<file path="config.mk">
export PLATFORM = asap7
export DESIGN_NAME = acc_exec8
export DESIGN_NICKNAME = d
export VERILOG_FILES = /design/src/rtl/acc_exec8.sv
export SDC_FILE = /design/constraint.sdc
export NUM_CORES = 1
export LEC_CHECK = 0
export ABC_CLOCK_PERIOD_IN_PS = 160
export BUFFER_PORTS_ARGS = -buffer_cell BUFx2_ASAP7_75t_R
export CORE_MARGIN = 1
export CORE_UTILIZATION = 51
export CORNER = BC
export DETAILED_ROUTE_END_ITERATION = 8
export GPL_TIMING_DRIVEN = 0
export PLACE_DENSITY_LB_ADDON = 0.2
export SETUP_SLACK_MARGIN = 30.0
export SLEW_MARGIN = 5
export SYNTH_ARGS = -nofsm -noshare
export SYNTH_HDL_FRONTEND = slang
export SYNTH_SLANG_ARGS = --single-unit
</file>
<file path="constraint.sdc">
# times in ps, capacitances in fF
create_clock -name clk -period 160 [get_ports clk]
set_input_delay 24 -clock clk [delete_from_list [all_inputs] [get_ports clk]]
set_output_delay 24 -clock clk [all_outputs]
set_load 2 [all_outputs]
</file>
<file path="src/rtl/acc_exec8.sv">
// -----------------------------------------------------------------------------
// acc_exec8 : single-accumulator execute sequencer wrapped around an external
//             8-bit ALU (alu8).
//
// One operation is accepted per in_valid/in_ready handshake. The ALU input pins
// are then held stable for SETTLE_CYCLES cycles, after which ALU Y/Cout are
// captured into the accumulator and the flags. A load operation bypasses the
// ALU and writes the operand straight into the accumulator.
//
// Parameter
//   SETTLE_CYCLES  cycles the ALU inputs settle before capture (1..15)
//
// Optional feature
//   ACC_EXEC8_OVF_FLAG_EN  when defined, adds the signed-overflow flag flag_v
//                          (updated on add, cleared on other ALU ops, held on
//                          loads)
//
// Ports
//   clk, rst_n          clock (rising edge), asynchronous active-low reset
//   in_valid/in_ready   upstream handshake (ready only while IDLE)
//   in_op, in_operand   ALU op code and operand B / load value
//   in_use_carry        feed the current carry flag into alu_cin
//   in_load             write in_operand directly to the accumulator
//   alu_a/b/op/cin      ALU input pins (a = accumulator, rest registered)
//   alu_y, alu_cout     ALU result pins
//   acc                 accumulator
//   flag_c/z/n          carry, zero, negative flags
//   flag_v              signed overflow flag (feature builds only)
//   done                one-cycle pulse following each accumulator write
// -----------------------------------------------------------------------------
module acc_exec8 #(
    parameter int unsigned SETTLE_CYCLES = 1
) (
    input  logic       clk,
    input  logic       rst_n,
    input  logic       in_valid,
    output logic       in_ready,
    input  logic [2:0] in_op,
    input  logic [7:0] in_operand,
    input  logic       in_use_carry,
    input  logic       in_load,
    output logic [7:0] alu_a,
    output logic [7:0] alu_b,
    output logic [2:0] alu_op,
    output logic       alu_cin,
    input  logic [7:0] alu_y,
    input  logic       alu_cout,
    output logic [7:0] acc,
    output logic       flag_c,
    output logic       flag_z,
    output logic       flag_n,
    output logic       done
`ifdef ACC_EXEC8_OVF_FLAG_EN
    ,
    output logic       flag_v
`endif
);

    typedef enum logic [1:0] {
        IDLE = 2'd0,
        EXEC = 2'd1,
        WB   = 2'd2
    } state_t;

    localparam logic [3:0] CNT_INIT = 4'(SETTLE_CYCLES - 1);

    state_t     state_q;
    logic [3:0] cnt_q;
    logic       load_q;
    logic [7:0] wb_acc_d;

    // Value written to the accumulator in WB: loads bypass the ALU.
    assign wb_acc_d = load_q ? alu_b : alu_y;

    assign alu_a    = acc;
    assign in_ready = (state_q == IDLE);

    always_ff @(posedge clk or negedge rst_n) begin
        if (!rst_n) begin
            state_q <= IDLE;
            cnt_q   <= 4'd0;
            load_q  <= 1'b0;
            alu_b   <= 8'd0;
            alu_op  <= 3'd0;
            alu_cin <= 1'b0;
            acc     <= 8'd0;
            flag_c  <= 1'b0;
            flag_z  <= 1'b0;
            flag_n  <= 1'b0;
            done    <= 1'b0;
`ifdef ACC_EXEC8_OVF_FLAG_EN
            flag_v  <= 1'b0;
`endif
        end else begin
            done <= 1'b0;
            case (state_q)
                IDLE: begin
                    if (in_valid) begin
                        alu_b   <= in_operand;
                        alu_op  <= in_op;
                        alu_cin <= in_use_carry & flag_c;
                        load_q  <= in_load;
                        cnt_q   <= CNT_INIT;
                        state_q <= EXEC;
                    end
                end
                EXEC: begin
                    if (cnt_q == 4'd0) begin
                        state_q <= WB;
                    end else begin
                        cnt_q <= cnt_q - 4'd1;
                    end
                end
                WB: begin
                    acc    <= wb_acc_d;
                    flag_z <= (wb_acc_d == 8'd0);
                    flag_n <= wb_acc_d[7];
                    done   <= 1'b1;
                    if (!load_q) begin
                        flag_c <= alu_cout;
`ifdef ACC_EXEC8_OVF_FLAG_EN
                        // Signed overflow: like-signed operands, result sign differs.
                        if (alu_op == 3'b000) begin
                            flag_v <= (acc[7] == alu_b[7]) & (alu_y[7] != acc[7]);
                        end else begin
                            flag_v <= 1'b0;
                        end
`endif
                    end
                    state_q <= IDLE;
                end
                default: state_q <= IDLE;
            endcase
        end
    end

endmodule

</file>
<file path="asap7_excerpts/config.mk">
# From asap7/config.mk (excerpt)
# A value set with ?= is a default, which the design's own settings replace.
export DONT_USE_CELLS          = *x1p*_ASAP7* *xp*_ASAP7*
export DONT_USE_CELLS          += SDF* ICG*
export IO_PLACER_H             ?= M4
export IO_PLACER_V             ?= M5
export MIN_ROUTING_LAYER       ?= M2
export MIN_CLK_ROUTING_LAYER   ?= M4
export MAX_ROUTING_LAYER       ?= M7
</file>
<file path="asap7_excerpts/tech.lef">
# From asap7/lef/asap7_tech_1x_201209.lef (excerpt)
LAYER M1
  TYPE ROUTING ;
  DIRECTION VERTICAL ;
  PITCH 0.036 ;
  WIDTH 0.018 ;
END M1
LAYER M2
  TYPE ROUTING ;
  DIRECTION HORIZONTAL ;
  WIDTH 0.018 ;
  PITCH 0.045 0.036 ;
END M2
LAYER M3
  TYPE ROUTING ;
  DIRECTION VERTICAL ;
  PITCH 0.036 ;
  WIDTH 0.018 ;
END M3
LAYER M4
  TYPE ROUTING ;
  DIRECTION HORIZONTAL ;
  PITCH 0.048 ;
  WIDTH 0.024 ;
END M4
LAYER M5
  TYPE ROUTING ;
  DIRECTION VERTICAL ;
  PITCH 0.048 ;
  WIDTH 0.024 ;
END M5
LAYER M6
  TYPE ROUTING ;
  DIRECTION HORIZONTAL ;
  PITCH 0.064 ;
  WIDTH 0.032 ;
END M6
LAYER M7
  TYPE ROUTING ;
  DIRECTION VERTICAL ;
  PITCH 0.064 ;
  WIDTH 0.032 ;
  TYPE ROUTING ;
  DIRECTION VERTICAL ;
END M7
# From asap7/lef/asap7sc7p5t_28_R_1x_220121a.lef (excerpt)
SITE asap7sc7p5t
  CLASS CORE ;
  SIZE 0.054 BY 0.270 ;
END asap7sc7p5t
</file>
<file path="asap7_excerpts/setRC.tcl">
# From asap7/setRC.tcl (excerpt)
# Resistance in kohm and capacitance in fF, per um of wire. Final timing uses extracted values instead.
set_layer_rc -layer M2 -resistance 4.62311E-02 -capacitance 1.84542E-01
set_layer_rc -layer M3 -resistance 3.63251E-02 -capacitance 1.53955E-01
set_layer_rc -layer M4 -resistance 2.03083E-02 -capacitance 1.89434E-01
set_layer_rc -layer M5 -resistance 1.93005E-02 -capacitance 1.71593E-01
set_layer_rc -layer M6 -resistance 1.18619E-02 -capacitance 1.76146E-01
set_layer_rc -layer M7 -resistance 1.25311E-02 -capacitance 1.47030E-01
set_wire_rc -signal -resistance 3.23151E-02 -capacitance 1.73323E-01
set_wire_rc -clock -resistance 5.13971E-02 -capacitance 1.44549E-01
</file>
<file path="asap7_excerpts/cells.lib">
/* Excerpt of the cell library that the flow read, with its values unchanged. It holds, for a
   selection of cell families, the type with the most instances after synthesis of run 1. Some cells
   of the worst setup path after synthesis of run 1 are included. Delay tables are given for some
   arcs of that path. Of an arc's conditions, only those that set its delay on the path are kept.
   Units and nominal conditions, the same in each file, are given once. Other cells, attributes and
   tables are omitted. */
/* asap7/lib/NLDM/asap7sc7p5t_AO_RVT_FF_nldm_211120.lib.gz */
library (asap7sc7p5t_AO_RVT_FF_nldm_211120) {
  delay_model : table_lookup;
  capacitive_load_unit (1,ff);
  leakage_power_unit : "1pW";
  time_unit : "1ps";
  voltage_unit : "1V";
  nom_temperature : 0;
  nom_voltage : 0.77;
  operating_conditions (PVT_0P77V_0C) {
    process : 1;
    temperature : 0;
    voltage : 0.77;
  }
  lu_table_template (delay_template_7x7_x1) {
    variable_1 : input_net_transition;
    variable_2 : total_output_net_capacitance;
  }
  cell (AO21x1_ASAP7_75t_R) {
    area : 0.08748;
    leakage_power () {
      value : 82.0151;
    }
    pin (Y) {
      direction : output;
      function : "(A1 * A2) + (B)";
      max_capacitance : 46.08;
    }
    pin (A1) {
      direction : input;
      capacitance : 0.620008;
    }
    pin (A2) {
      direction : input;
      capacitance : 0.634173;
    }
    pin (B) {
      direction : input;
      capacitance : 0.634463;
    }
  }
  cell (AO21x2_ASAP7_75t_R) {
    area : 0.10206;
    pin (Y) {
      direction : output;
      function : "(A1 * A2) + (B)";
      max_capacitance : 92.16;
      timing () {
        related_pin : "B";
        timing_sense : positive_unate;
        timing_type : combinational;
        when : "(!A1 * A2)";
        cell_rise (delay_template_7x7_x1) {
          index_1 ("5, 10, 20, 40, 80, 160, 320");
          index_2 ("1.44, 2.88, 5.76, 11.52, 23.04, 46.08, 92.16");
          values ( \
            "11.8225, 14.0856, 18.1421, 25.875, 41.1293, 71.5359, 132.269", \
            "13.3961, 15.6574, 19.7166, 27.4601, 42.7185, 73.1292, 133.864", \
            "15.9764, 18.2653, 22.3374, 30.0745, 45.3483, 75.7634, 136.507", \
            "19.4953, 21.8314, 25.9568, 33.7272, 49.038, 79.4501, 140.198", \
            "23.9711, 26.4113, 30.6222, 38.3914, 53.7344, 84.267, 144.957", \
            "29.3924, 32.0813, 36.4641, 44.2767, 59.5077, 89.9553, 150.651", \
            "35.201, 38.3243, 43.0847, 51.0984, 66.3452, 96.8847, 157.531" \
          );
        }
      }
    }
    pin (A1) {
      direction : input;
      capacitance : 0.619635;
    }
    pin (A2) {
      direction : input;
      capacitance : 0.635558;
    }
    pin (B) {
      direction : input;
      capacitance : 0.635811;
    }
  }
}
/* asap7/lib/NLDM/asap7sc7p5t_INVBUF_RVT_FF_nldm_220122.lib.gz */
library (asap7sc7p5t_INVBUF_RVT_FF_nldm_211120) {
  cell (INVx1_ASAP7_75t_R) {
    area : 0.04374;
    leakage_power () {
      value : 32.6162;
    }
    pin (Y) {
      direction : output;
      function : "!A";
      max_capacitance : 46.08;
    }
    pin (A) {
      direction : input;
      capacitance : 0.683716;
    }
  }
}
/* asap7/lib/NLDM/asap7sc7p5t_SIMPLE_RVT_FF_nldm_211120.lib.gz */
library (asap7sc7p5t_SIMPLE_RVT_FF_nldm_250407) {
  cell (AND2x2_ASAP7_75t_R) {
    area : 0.08748;
    cell_leakage_power : 91.3895;
    leakage_power () {
      value : 91.3895;
    }
    pin (Y) {
      direction : output;
      function : "(A * B)";
      max_capacitance : 92.16;
    }
    pin (A) {
      direction : input;
      capacitance : 0.565527;
    }
    pin (B) {
      direction : input;
      capacitance : 0.577011;
    }
  }
  cell (NAND2x1_ASAP7_75t_R) {
    area : 0.08748;
    cell_leakage_power : 73.0228;
    leakage_power () {
      value : 73.0228;
    }
    pin (Y) {
      direction : output;
      function : "(!A) + (!B)";
      max_capacitance : 46.08;
    }
    pin (A) {
      direction : input;
      capacitance : 1.07898;
    }
    pin (B) {
      direction : input;
      capacitance : 1.08055;
    }
  }
}
/* asap7/lib/NLDM/asap7sc7p5t_SEQ_RVT_FF_nldm_220123.lib */
library (asap7sc7p5t_SEQ_RVT_FF_nldm_220123) {
  lu_table_template (delay_template_7x7) {
    variable_1 : input_net_transition;
    variable_2 : total_output_net_capacitance;
  }
  cell (DFFASRHQNx1_ASAP7_75t_R) {
    area : 0.37908;
    leakage_power () {
      value : 190.671;
    }
    pin (QN) {
      direction : output;
      function : "IQN";
      max_capacitance : 46.08;
      timing () {
        related_pin : "CLK";
        timing_sense : non_unate;
        timing_type : rising_edge;
        cell_rise (delay_template_7x7) {
          index_1 ("5, 10, 20, 40, 80, 160, 320");
          index_2 ("0.72, 1.44, 2.88, 5.76, 11.52, 23.04, 46.08");
          values ( \
            "36.9439, 40.4758, 46.3054, 55.9834, 72.4464, 103.23, 163.707", \
            "38.459, 42.001, 47.8334, 57.5094, 74.0094, 104.727, 165.441", \
            "41.1668, 44.7092, 50.5411, 60.2201, 76.7139, 107.432, 168.159", \
            "45.1073, 48.6359, 54.4694, 64.1477, 80.6348, 111.372, 172.001", \
            "50.24, 53.786, 59.6159, 69.2883, 85.7843, 116.456, 177.253", \
            "56.9003, 60.432, 66.263, 75.9417, 92.3965, 123.158, 183.723", \
            "64.9872, 68.507, 74.3301, 83.9773, 100.474, 131.281, 191.669" \
          );
        }
      }
    }
    pin (CLK) {
      direction : input;
      capacitance : 0.503152;
    }
    pin (D) {
      direction : input;
      capacitance : 0.623429;
    }
    pin (RESETN) {
      direction : input;
      capacitance : 0.802909;
    }
    pin (SETN) {
      direction : input;
      capacitance : 1.16446;
    }
    ff (IQN,IQNN) {
      clear : "!SETN";
      clocked_on : "CLK";
      next_state : "!D";
      preset : "!RESETN";
    }
  }
}
</file>
# --- The excerpt's cells in the synthesized netlist of run 1 ---
synth_cells_by_type:
  columns: ["cell", "n", "area_um2"]
  rows:
  - ["DFFASRHQNx1", 30, 11.372]
  - ["INVx1", 27, 1.181]
  - ["AO21x1", 15, 1.312]
  - ["AND2x2", 14, 1.225]
  - ["NAND2x1", 11, 0.962]
  - ["AO21x2", 3, 0.306]
  - ["other types (21)", 60, 6.284]
  - ["all cells", 160, 22.643]

# --- Worst setup path after synthesis of run 1, arc by arc ---
# OpenSTA, ideal clock, no wires.
synth_launch:
  path_type: "reg2reg"
  launch_clk_at_ps: 0.0
synth_path_arcs:
  columns: ["cell", "arc", "edge_in_out", "input_transition_ps", "load_fF", "arc_delay_ps", "out_arrival_ps"]
  rows:
  - ["DFFASRHQNx1", "CLK -> QN", "rise -> rise", 0.0, 5.00, 51.9, 51.9]
  - ["AND3x1", "B -> Y", "rise -> rise", 39.5, 1.33, 24.5, 76.4]
  - ["BUFx6f", "A -> Y", "rise -> rise", 13.3, 6.60, 15.7, 92.1]
  - ["BUFx6f", "A -> Y", "rise -> rise", 10.1, 7.10, 15.1, 107.3]
  - ["AND3x1", "C -> Y", "rise -> rise", 10.5, 0.63, 17.5, 124.8]
  - ["AO21x2", "B -> Y", "rise -> rise", 8.9, 0.62, 11.8, 136.6]
synth_path_end:
  t_arrival_ps: 136.6
  required_time_ps: 145.4
  path_slack_ps: 8.8

==> metrics, run 1 <==
status completed; clock root buffer BUFx2; fmax about 6700 MHz; peak supply drop between 10,000 and 15,000 uV; post-synth top area cell DFFASRHQNx1; Critical Path RT between 150 and 200 ps; Worst-Skew Late Latency approximately 38 ps; vias in the first global route approximately 1,800; #FFs+latches synth 30; Hold Crit Class in2reg; final WL 515 um; Setup TNS Final 0 ps; CP startpoint state_q[1]; die height between 8 and 9 um; final net count between 300 and 400; M4 GRT Util between 3 and 4%; Final Hold Viols 0; # rows 24; commonest register cell after synthesis DFFASRHQNx1; n_diodes 0; Tightest Pin Transition ~97 ps; Avg Cell Area, Syn ~0.14 sq um; share of layout cells above drive strength 1 55.63%; reg2reg path depth 5; # IOs a little under 60; GRT Overall Usage approximately 8.6%; largest net degree at the start of global routing 31; WHS Path Cells 3; Vias 1,907; GPL Wtd Cong roughly 0.5; fin crit period roughly 150 ps; RSZ-0062 raised after global routing yes; Syn Inst Count between 150 and 200; CP max FO 7; Placeable Area about 43 sq um; port buffer count 57; LEAKAGE between 20 and 25 nW; post-DR vias/cell 5.449; DRC Markers 0; CTS tree done; Yosys warning count 1; Yosys top cell area share 50.23%; Netlist cell types 27; Synth-to-Final Area Change 64.65%; slew margin rel. 69.84%; GR Util M2 16.80%; ys async rst share 100.0%; top cells by count, synth 30 x DFFASRHQNx1, 27 x INVx1, 15 x AO21x1; die area around 75 sq um; M4 wire len around 52 um; total CTS buffers 5; CTS H-tree depth 2; count leader, synth DFFASRHQNx1; dpl hpwl about 340 um; Global Route M3 Usage ~18%; CTS Sinks 30; first-pass GRT wire length roughly 800 um; gr busiest metal M3; Hold Startpoint in_operand[3]; Max-cap violations 0; R2R Path Start state_q[1]; DR WL M3 265 um; Post-DRT Antenna Nets 0; Worst-path clk slew between 20 and 25 ps; final setup vio count 0; Post-Route Utilization between 80% and 90%; Setup crit end kind flip-flop; Die X 8.663 um; drt first pass iters 4; grt total ovfl 0; M2 wire length between 150 and 200 um; sequential-to-total area share from yosys stat between 50% and 60%; worst-case clock buffer depth 2; crit path DAT ~170 ps; Max Slew Vio Count 0; kind of critical path reg2reg; Area contributors post-synth DFFASRHQNx1 50%, AO21x1 5.8%, AND2x2 5.4%, INVx1 5.2%, OA211x2 4.6%; PwrDens around 56,000 nW/um^2; Avg WL per Cell between 1 and 1.5 um; number of fillers in the final layout between 150 and 200; DRT iter0 DRCs 20; Tcrit/Tclk final between 90% and 100%; initial core utilization 53.04%; Final Skew around 3.7 ps; Critical Path Source Type flip-flop; synthesized cell area between 20 and 25 sq um
==> placed cells by master (no fill, tap or decap), types with 4 or more instances in the layout <==
cell type,instances
AND2x2,4
AND2x4,10
AND3x1,4
AO21x1,14
AO21x2,4
AOI21x1,8
BUFx2,32
BUFx3,69
BUFx6f,22
DFFASRHQNx1,30
INVx1,25
NAND2x1,10
OA211x2,9
OAI21x1,6
TIEHIx1,30
==> routing by layer <==
layer,up-vias,share of wire [%]
M1,755,-
M2,988,34
M3,129,51
M4,35,10
M5,0,4.7
M6,0,0
M7,-,0
==> flip-flops by register name, summed over array words and instances, names as in the netlist <==
| register | flops |
|---|---|
| acc | 8 |
| alu_b | 8 |
| cnt_q | 4 |
| alu_op | 3 |
| state_q | 2 |
| alu_cin | 1 |
| done | 1 |
| flag_c | 1 |
| flag_z | 1 |
| load_q | 1 |
==> cell families (layout without fill, tap and decap cells) <==
family	after synthesis	after routing	share of synthesized area, %
compound gates	45	45	21.18
buf+inv	46	159	12.69
other cells	1	30	0.1932
flops	30	30	50.23
simple gates	38	38	15.71
==> worst paths after layout <==
| path | slack (ps) | end |
|---|---|---|
| max in group asynchronous | 128 | acc[7] |
| worst min register to register | 48 | flag_z |
| worst max register to register | 10 | alu_cin |
| worst min-delay path | 7 | alu_b[3] |
| worst max-delay path | 10 | alu_cin |
| min in group asynchronous | 9 | cnt_q[2] |
==> critical path, stage by stage, from the launching register on <==
cell	delay (ps)
DFFASRHQNx1	51
AND3x1	24
BUFx6f	18
BUFx12f	15
AND3x1	17
AO21x2	12
==> what timing repair did <==
item / in CTS / in global routing
hold buffers: 0 / 1
setup buffers: 35 / 9
pin swaps: 8 / 9
endpoints found under the setup margin: 55 / 61
cloned: 3 / 0
resized for setup: 60 / 19
endpoints found under the hold margin: 0 / 4
==> layout make-up <==
type                    instances  area (sq um)  area share [%]
plain buffers                  16         1.837           4.928
inverters                      30         1.473           3.950
clock buffers                   8        0.8456           2.268
tie cells                      30         1.312           3.520
multi-input cells              83         9.185           24.64
repair inverters                1       0.05832          0.1564
well taps                      48         1.400           3.754
flip-flops and latches         30         11.37           30.50
repair buffers                104         9.798           26.28
==> power breakdown <==
group / switching [mW] / internal [mW]
Clock: 0.0977 / 0.120
Combinational: 0.560 / 0.804
Sequential: 0.0703 / 0.446
==> per-stage QoR <==
step,power [mW],cells,setup WS [ps],hold slack [ps],instance area [sq um]
6_report,2.098,350,10.46,7.300,37.28
5_1_grt,2.163,350,7.241,5.619,37.28
4_1_cts,1.990,340,11.18,1.153,35.79
3_5_place_dp,1.415,294,5.074,39.56,29.92
3_3_place_gp,1.403,294,6.290,39.18,29.92
2_1_floorplan,1.174,189,11.25,7.097,24.36
Power figures use the tool's default switching activity.
==> inputs of run 2 (changes only) <==
Settings changed: ABC_CLOCK_PERIOD_IN_PS 160 to 136, CORE_UTILIZATION 51 to 46.
Clock period 160 ps to 136 ps, I/O delays scaled along.
==> run 2 against run 1 <==
The run now ends with negative setup slack unresolved. Flip-flop and latch count unchanged. Routed wire length decreased by 4.1%. Highest routed layer unchanged. Final cell count shrank 1.7%. Sequential share of layout area grew 0.48 points. Die area increased by 8.3%.
==> metrics, run 2 (synthesis results as in run 1) <==
status complete, but fails checks; violated checks negative setup slack; commonest cells after routing, fill and taps aside 68 x BUFx3, 30 x DFFASRHQNx1, 30 x TIEHIx1, 30 x BUFx2, 25 x INVx1; GRT Overall Usage 8.125% (-0.47 points); fmax 6687 MHz (about the same); n_diodes 0 (unchanged); CP max-delay cell DFFASRHQNx1; reg2reg setup slack -14 ps (-24 ps); final net count 319 (-2.1%); Placed Instances 296 (+0.68%); crit path to flag_z; Synth-to-Final Area Change 62.07%; Vias 1,905 (-0.10%); DRT iter0 DRCs 9 (-55%); Setup TNS Final -262.1 ps (-262.1 ps); Die X 9.015 um (+4.1%); R2R Path Start state_q[1]; CP bufs+invs 3 (+1); CTS Sinks 30 (unchanged); GPL Wtd Cong 0.4919 (-3.7%); DRC Markers 0 (unchanged); crit path DAT 173 ps (about the same); port buffer count 57 (unchanged); clock root buffer BUFx2; Max Slew Vio Count 0 (unchanged); slew margin rel. 66.76% (-3.1 points); Net Switching 0.8443 mW (+16%); Logic pwr share 64.1% (-0.9 points); Critical Path RT 160 ps (-25 ps); Placeable Area 47.02 sq um (+10%); final WL 494 um (-4.1%); share of layout cells above drive strength 1 54.76% (-0.87 points); Tightest Pin Transition 106.4 ps (+9.847 ps); post-DR vias/cell 5.538 (+1.6%); Critical Path Source Type flip-flop; die height 9.015 um (+4.1%); CTS tree done; grt total ovfl 0 (unchanged); vias in the first global route 1,975 (+7.9%); fin crit period 149.6 ps (+0.01540 ps); Levels on crit path 6 (+1); CP startpoint state_q[1]; initial core utilization 48.16% (-4.9 points); Final WS setup -13.55 ps (-24.02 ps); Hold Crit Class in2reg; # IOs 58 (unchanged); Final Non-Filler Cells 344 (-1.7%); Post-Route Utilization 78.05% (-9.3 points); LEAKAGE 21.78 nW (-2.4%); Crit path largest cell delay 49 ps (about the same); PwrDens 66,100 nW/um^2 (+17%); Max-cap violations 0 (unchanged); Final Skew 2.819 ps (-0.8888 ps); drt first pass iters 4 (unchanged); Avg WL per Cell 1.436 um (-2.4%); largest net degree at the start of global routing 31 (unchanged); Regs by FF count acc x8, alu_b x8, cnt_q x4; dpl hpwl 341.7 um (about the same); most common cell after layout, fill and taps aside BUFx3; cell chain of the critical path BUFx3, INVx3, NAND2x2, INVx4, OA211x2, AO32x1; part of the power in registers 25.1% (+0.5 points); Worst-Skew Late Latency 37 ps (about the same); total CTS buffers 5 (unchanged); Crit path max-delay family flip-flops; CP max FO 5 (-2); kind of critical path reg2reg; # rows 25 (+4.2%); Setup crit end kind flip-flop; first-pass GRT wire length 821 um (+2.0%); Post-DRT Antenna Nets 0 (unchanged); switching share of power 34.80% (+0.11 points); die area 81.27 sq um (+8.3%); Final Hold Viols 0 (unchanged); RSZ-0062 raised after global routing yes; internal cell power 1.582 mW (+15%); CTS H-tree depth 2 (unchanged); Clk network pwr share 10.8% (+0.4 points); Worst-path clk slew 22 ps (about the same); peak supply drop 11,980 uV (+3.4%); worst-case clock buffer depth 2 (unchanged); number of fillers in the final layout 227 (+34%); reg2reg path depth 6 (+1); Tcrit/Tclk final 110.0% (+17 points); final setup vio count 37 (+37); Reg-to-Reg End flag_z
==> run 2: cell types whose count changed in the layout (fill, tap and decap cells not counted) <==
cell     change
NAND2x1      -1
NAND2x2      +1
BUFx8        -1
BUFx12f      +1
BUFx3        -1
BUFx2        -2
AND2x4       +1
BUFx12       +1
AND2x2       -1
BUFx6f       -5
BUFx4f       -1
==> run 2: repair_timing <==
| action | 4_1_cts | 5_1_grt |
|---|---|---|
| hold buffers | 1 | 0 |
| pin swaps | 14 | 5 |
| setup buffers | 29 | 8 |
| cloned | 3 | 0 |
| gates resized for setup | 71 | 4 |
| setup endpoints to repair | 62 | 63 |
| endpoints found under the hold margin | 26 | 0 |
==> run 2: tightest hold or removal path, cell delays in order <==
cell	delay [ps]
BUFx2	10
AND3x1	11
AO21x2	14
==> run 2: cell type report <==
type                    count  area, sq um  share of cell area (%)
multi-input cells          83        9.302                   25.35
clock buffers               7       0.8311                   2.265
plain buffers              16        1.837                   5.006
tie cells                  30        1.312                   3.576
repair buffers             97        9.054                   24.67
well taps                  50        1.458                   3.973
repair inverters            1      0.05832                  0.1589
flip-flops and latches     30        11.37                   30.99
inverters                  30        1.473                   4.013
==> run 2: metrics by stage <==
stage	hold slack [ps]	cell area (sq um)	setup WS [ps]	power, mW
after global routing	2.158	36.70	-17.50	2.501
after detailed placement	39.48	30.03	-19.31	1.668
final	4.187	36.70	-13.55	2.426
after CTS	3.445	35.79	-10.35	2.352
after floorplan	3.497	24.42	-12.75	1.386
after global placement	39.03	30.03	-18.74	1.657
==> run 2: worst min path at each step <==
stage	from	to	cells past startpoint
final	in_use_carry	alu_cin	3
after global routing	in_operand[6]	alu_b[6]	3
after CTS	in_op[1]	alu_op[1]	3
after detailed placement	acc[2]	acc[2]	1
after global placement	acc[2]	acc[2]	1
after floorplan	rst_n	acc[0]	0
==> run 2: metal layers <==
metal / track usage, % / vias to the layer above / wire length [um]
M1: - / 740 / -
M2: 15.50 / 999 / 156
M3: 17.05 / 128 / 249
M4: 3.438 / 38 / 53
M5: 3.817 / 0 / 34
M6: 0 / 0 / 0
M7: 0 / - / 0
==> run 2: power by group through the flow <==
stage / Sequential (mW) / Clock [mW] / Combinational [mW]
floorplan: 0.635 / 0 / 0.751
global placement: 0.649 / 0 / 1.01
detailed placement: 0.650 / 0 / 1.02
CTS: 0.606 / 0.263 / 1.48
global route: 0.616 / 0.271 / 1.61
finish: 0.608 / 0.263 / 1.56
==> inputs of run 3 (changes only) <==
Settings changed: MAX_ROUTING_LAYER set to M5, SKIP_LAST_GASP set to 1.
==> run 3 against run 2 <==
The run still ends with negative setup slack unresolved. Global-route usage up 2.4 points. Count of clock-buffer cells in the layout did not move. Critical path depth unchanged. Maximum frequency fell by 0.43%. Power decreased by 0.23%.
==> metrics, run 3 (synthesis results as in run 1) <==
post-DR vias/cell 5.395 (-2.6%); PwrDens 65,950 nW/um^2 (-0.23%); Tcrit/Tclk final 110.4% (+0.47 points); Regs by FF count acc x8, alu_b x8, cnt_q x4; Avg WL per Cell 1.419 um (-1.2%); design area 36.70 sq um (unchanged); Hold Crit Class in2reg; fin crit period 150.2 ps (+0.6385 ps); Final Hold Viols 0 (unchanged); crit path DAT 173 ps (about the same); Synth-to-Final Area Change 62.07% (unchanged); worst-case hold slack 4.425 ps (+0.2387 ps); share of layout cells above drive strength 1 54.76% (unchanged); final net count 319 (unchanged); Vias 1,856 (-2.6%); setup slack at placement -19.36 ps (-0.05770 ps); Tightest Pin Transition 96.24 ps (-10.11 ps); violated checks negative setup slack; status complete, but fails checks; total CTS buffers 5 (unchanged); Crit path largest cell delay 50 ps (about the same); # rows 25 (unchanged); DRC Markers 0 (unchanged); clock root buffer BUFx2; Setup TNS Final -263.7 ps (-1.677 ps); port buffer count 57 (unchanged); initial core utilization 48.16% (unchanged); Setup crit end kind flip-flop; CTS Sinks 30 (unchanged); CP bufs+invs 3 (unchanged); final setup vio count 37 (unchanged); Final WS setup -14.19 ps (-0.6385 ps); Post-DRT Antenna Nets 0 (unchanged); GRT Overall Usage 10.48% (+2.4 points); # IOs 58 (unchanged); GPL Wtd Cong 0.5439 (+11%); kind of critical path reg2reg; Max Slew Vio Count 0 (unchanged); Final Skew 2.959 ps (+0.1404 ps); worst-case clock buffer depth 2 (unchanged); Worst-Skew Late Latency 37 ps (about the same); Worst-path clk slew 21 ps (about the same); Crit path max-delay family flip-flops; vias in the first global route 1,935 (-2.0%); Critical Path RT 159 ps (about the same); Max-cap violations 0 (unchanged); die height 9.015 um (unchanged); CTS H-tree depth 2 (unchanged); fmax 6658 MHz (-0.43%); grt total ovfl 0 (unchanged); Placeable Area 47.02 sq um (unchanged); Post-Route Utilization 78.05% (unchanged); largest net degree at the start of global routing 31 (unchanged); total power draw 2.420 mW (-0.23%); die area 81.27 sq um (unchanged); dpl hpwl 341.7 um (unchanged); Die X 9.015 um (unchanged); drt first pass iters 4 (unchanged); Post-Place Cell Area 30.03 sq um (unchanged); n_diodes 0 (unchanged); CP max FO 5 (unchanged); most common cell after layout, fill and taps aside BUFx3; RSZ-0062 raised after global routing yes; CTS tree done; number of fillers in the final layout 231 (+1.8%); Placed Instances 296 (unchanged); first-pass GRT wire length 819 um (-0.24%); DRT iter0 DRCs 8 (-1); peak supply drop 12,060 uV (+0.67%); CP max-delay cell DFFASRHQNx1; LEAKAGE 21.78 nW (unchanged); commonest cells after routing, fill and taps aside 68 x BUFx3, 30 x DFFASRHQNx1, 30 x TIEHIx1, 30 x BUFx2, 25 x INVx1; Final Non-Filler Cells 344 (unchanged); slew margin rel. 69.92% (+3.2 points); final WL 488 um (-1.2%); Critical Path Source Type flip-flop; cell chain of the critical path BUFx3, INVx3, NAND2x2, INVx4, OA211x2, AO32x1
[run 3: cell counts in the layout (fill, tap and decap cells not counted)]
No cell type changed its count.
[run 3: repair_timing]
action                                  CTS  global route
gates cloned                              3             0
hold endpoints to repair                 26             0
resized for setup                        70             5
setup buffers                            29             8
endpoints found under the setup margin   62            63
hold buffers                              1             0
pin swaps                                11             8
[run 3: path summary, 6_finish.rpt]
check                         startpoint        to  slack [ps]  depth (start not counted)
max                           state_q[1]    flag_z         -14                          6
min                        in_operand[3]  alu_b[3]           4                          3
max reg2reg                   state_q[1]    flag_z         -14                          6
min reg2reg                     cnt_q[2]  cnt_q[2]          46                          1
max in group asynchronous          rst_n    acc[5]         107                          2
min in group asynchronous          rst_n  alu_b[3]           7                          2
[run 3: final cells by class]
type	count	area [sq um]	share of cell area [%]
timing repair buffer	97	9.054	24.67
inverter	30	1.473	4.013
buffer	16	1.837	5.006
timing repair inverter	1	0.05832	0.1589
tap	50	1.458	3.973
multi-input combinational	83	9.302	25.35
clock buffer	7	0.8311	2.265
sequential	30	11.37	30.99
tie	30	1.312	3.576
[run 3: metal layers]
metal | up-vias | wire, um | track usage (%) | share of wire (%)
M7 | - | 0 | - | 0
M6 | 0 | 0 | - | 0
M5 | 0 | 29 | 3.162 | 5.9
M4 | 34 | 50 | 3.073 | 10
M3 | 105 | 246 | 17.09 | 50
M2 | 977 | 161 | 15.88 | 33
M1 | 740 | - | - | -
[run 3: tightest hold or removal path, cell delays in order]
cell and delay [ps]:
BUFx2 11, AND2x4 12, AO21x1 12
[run 3: where the power goes]
part           total [mW]  internal [mW]  switching [mW]
Clock               0.261          0.148           0.113
Sequential          0.608          0.525          0.0826
Combinational        1.55          0.908           0.643
Total                2.42           1.58           0.839
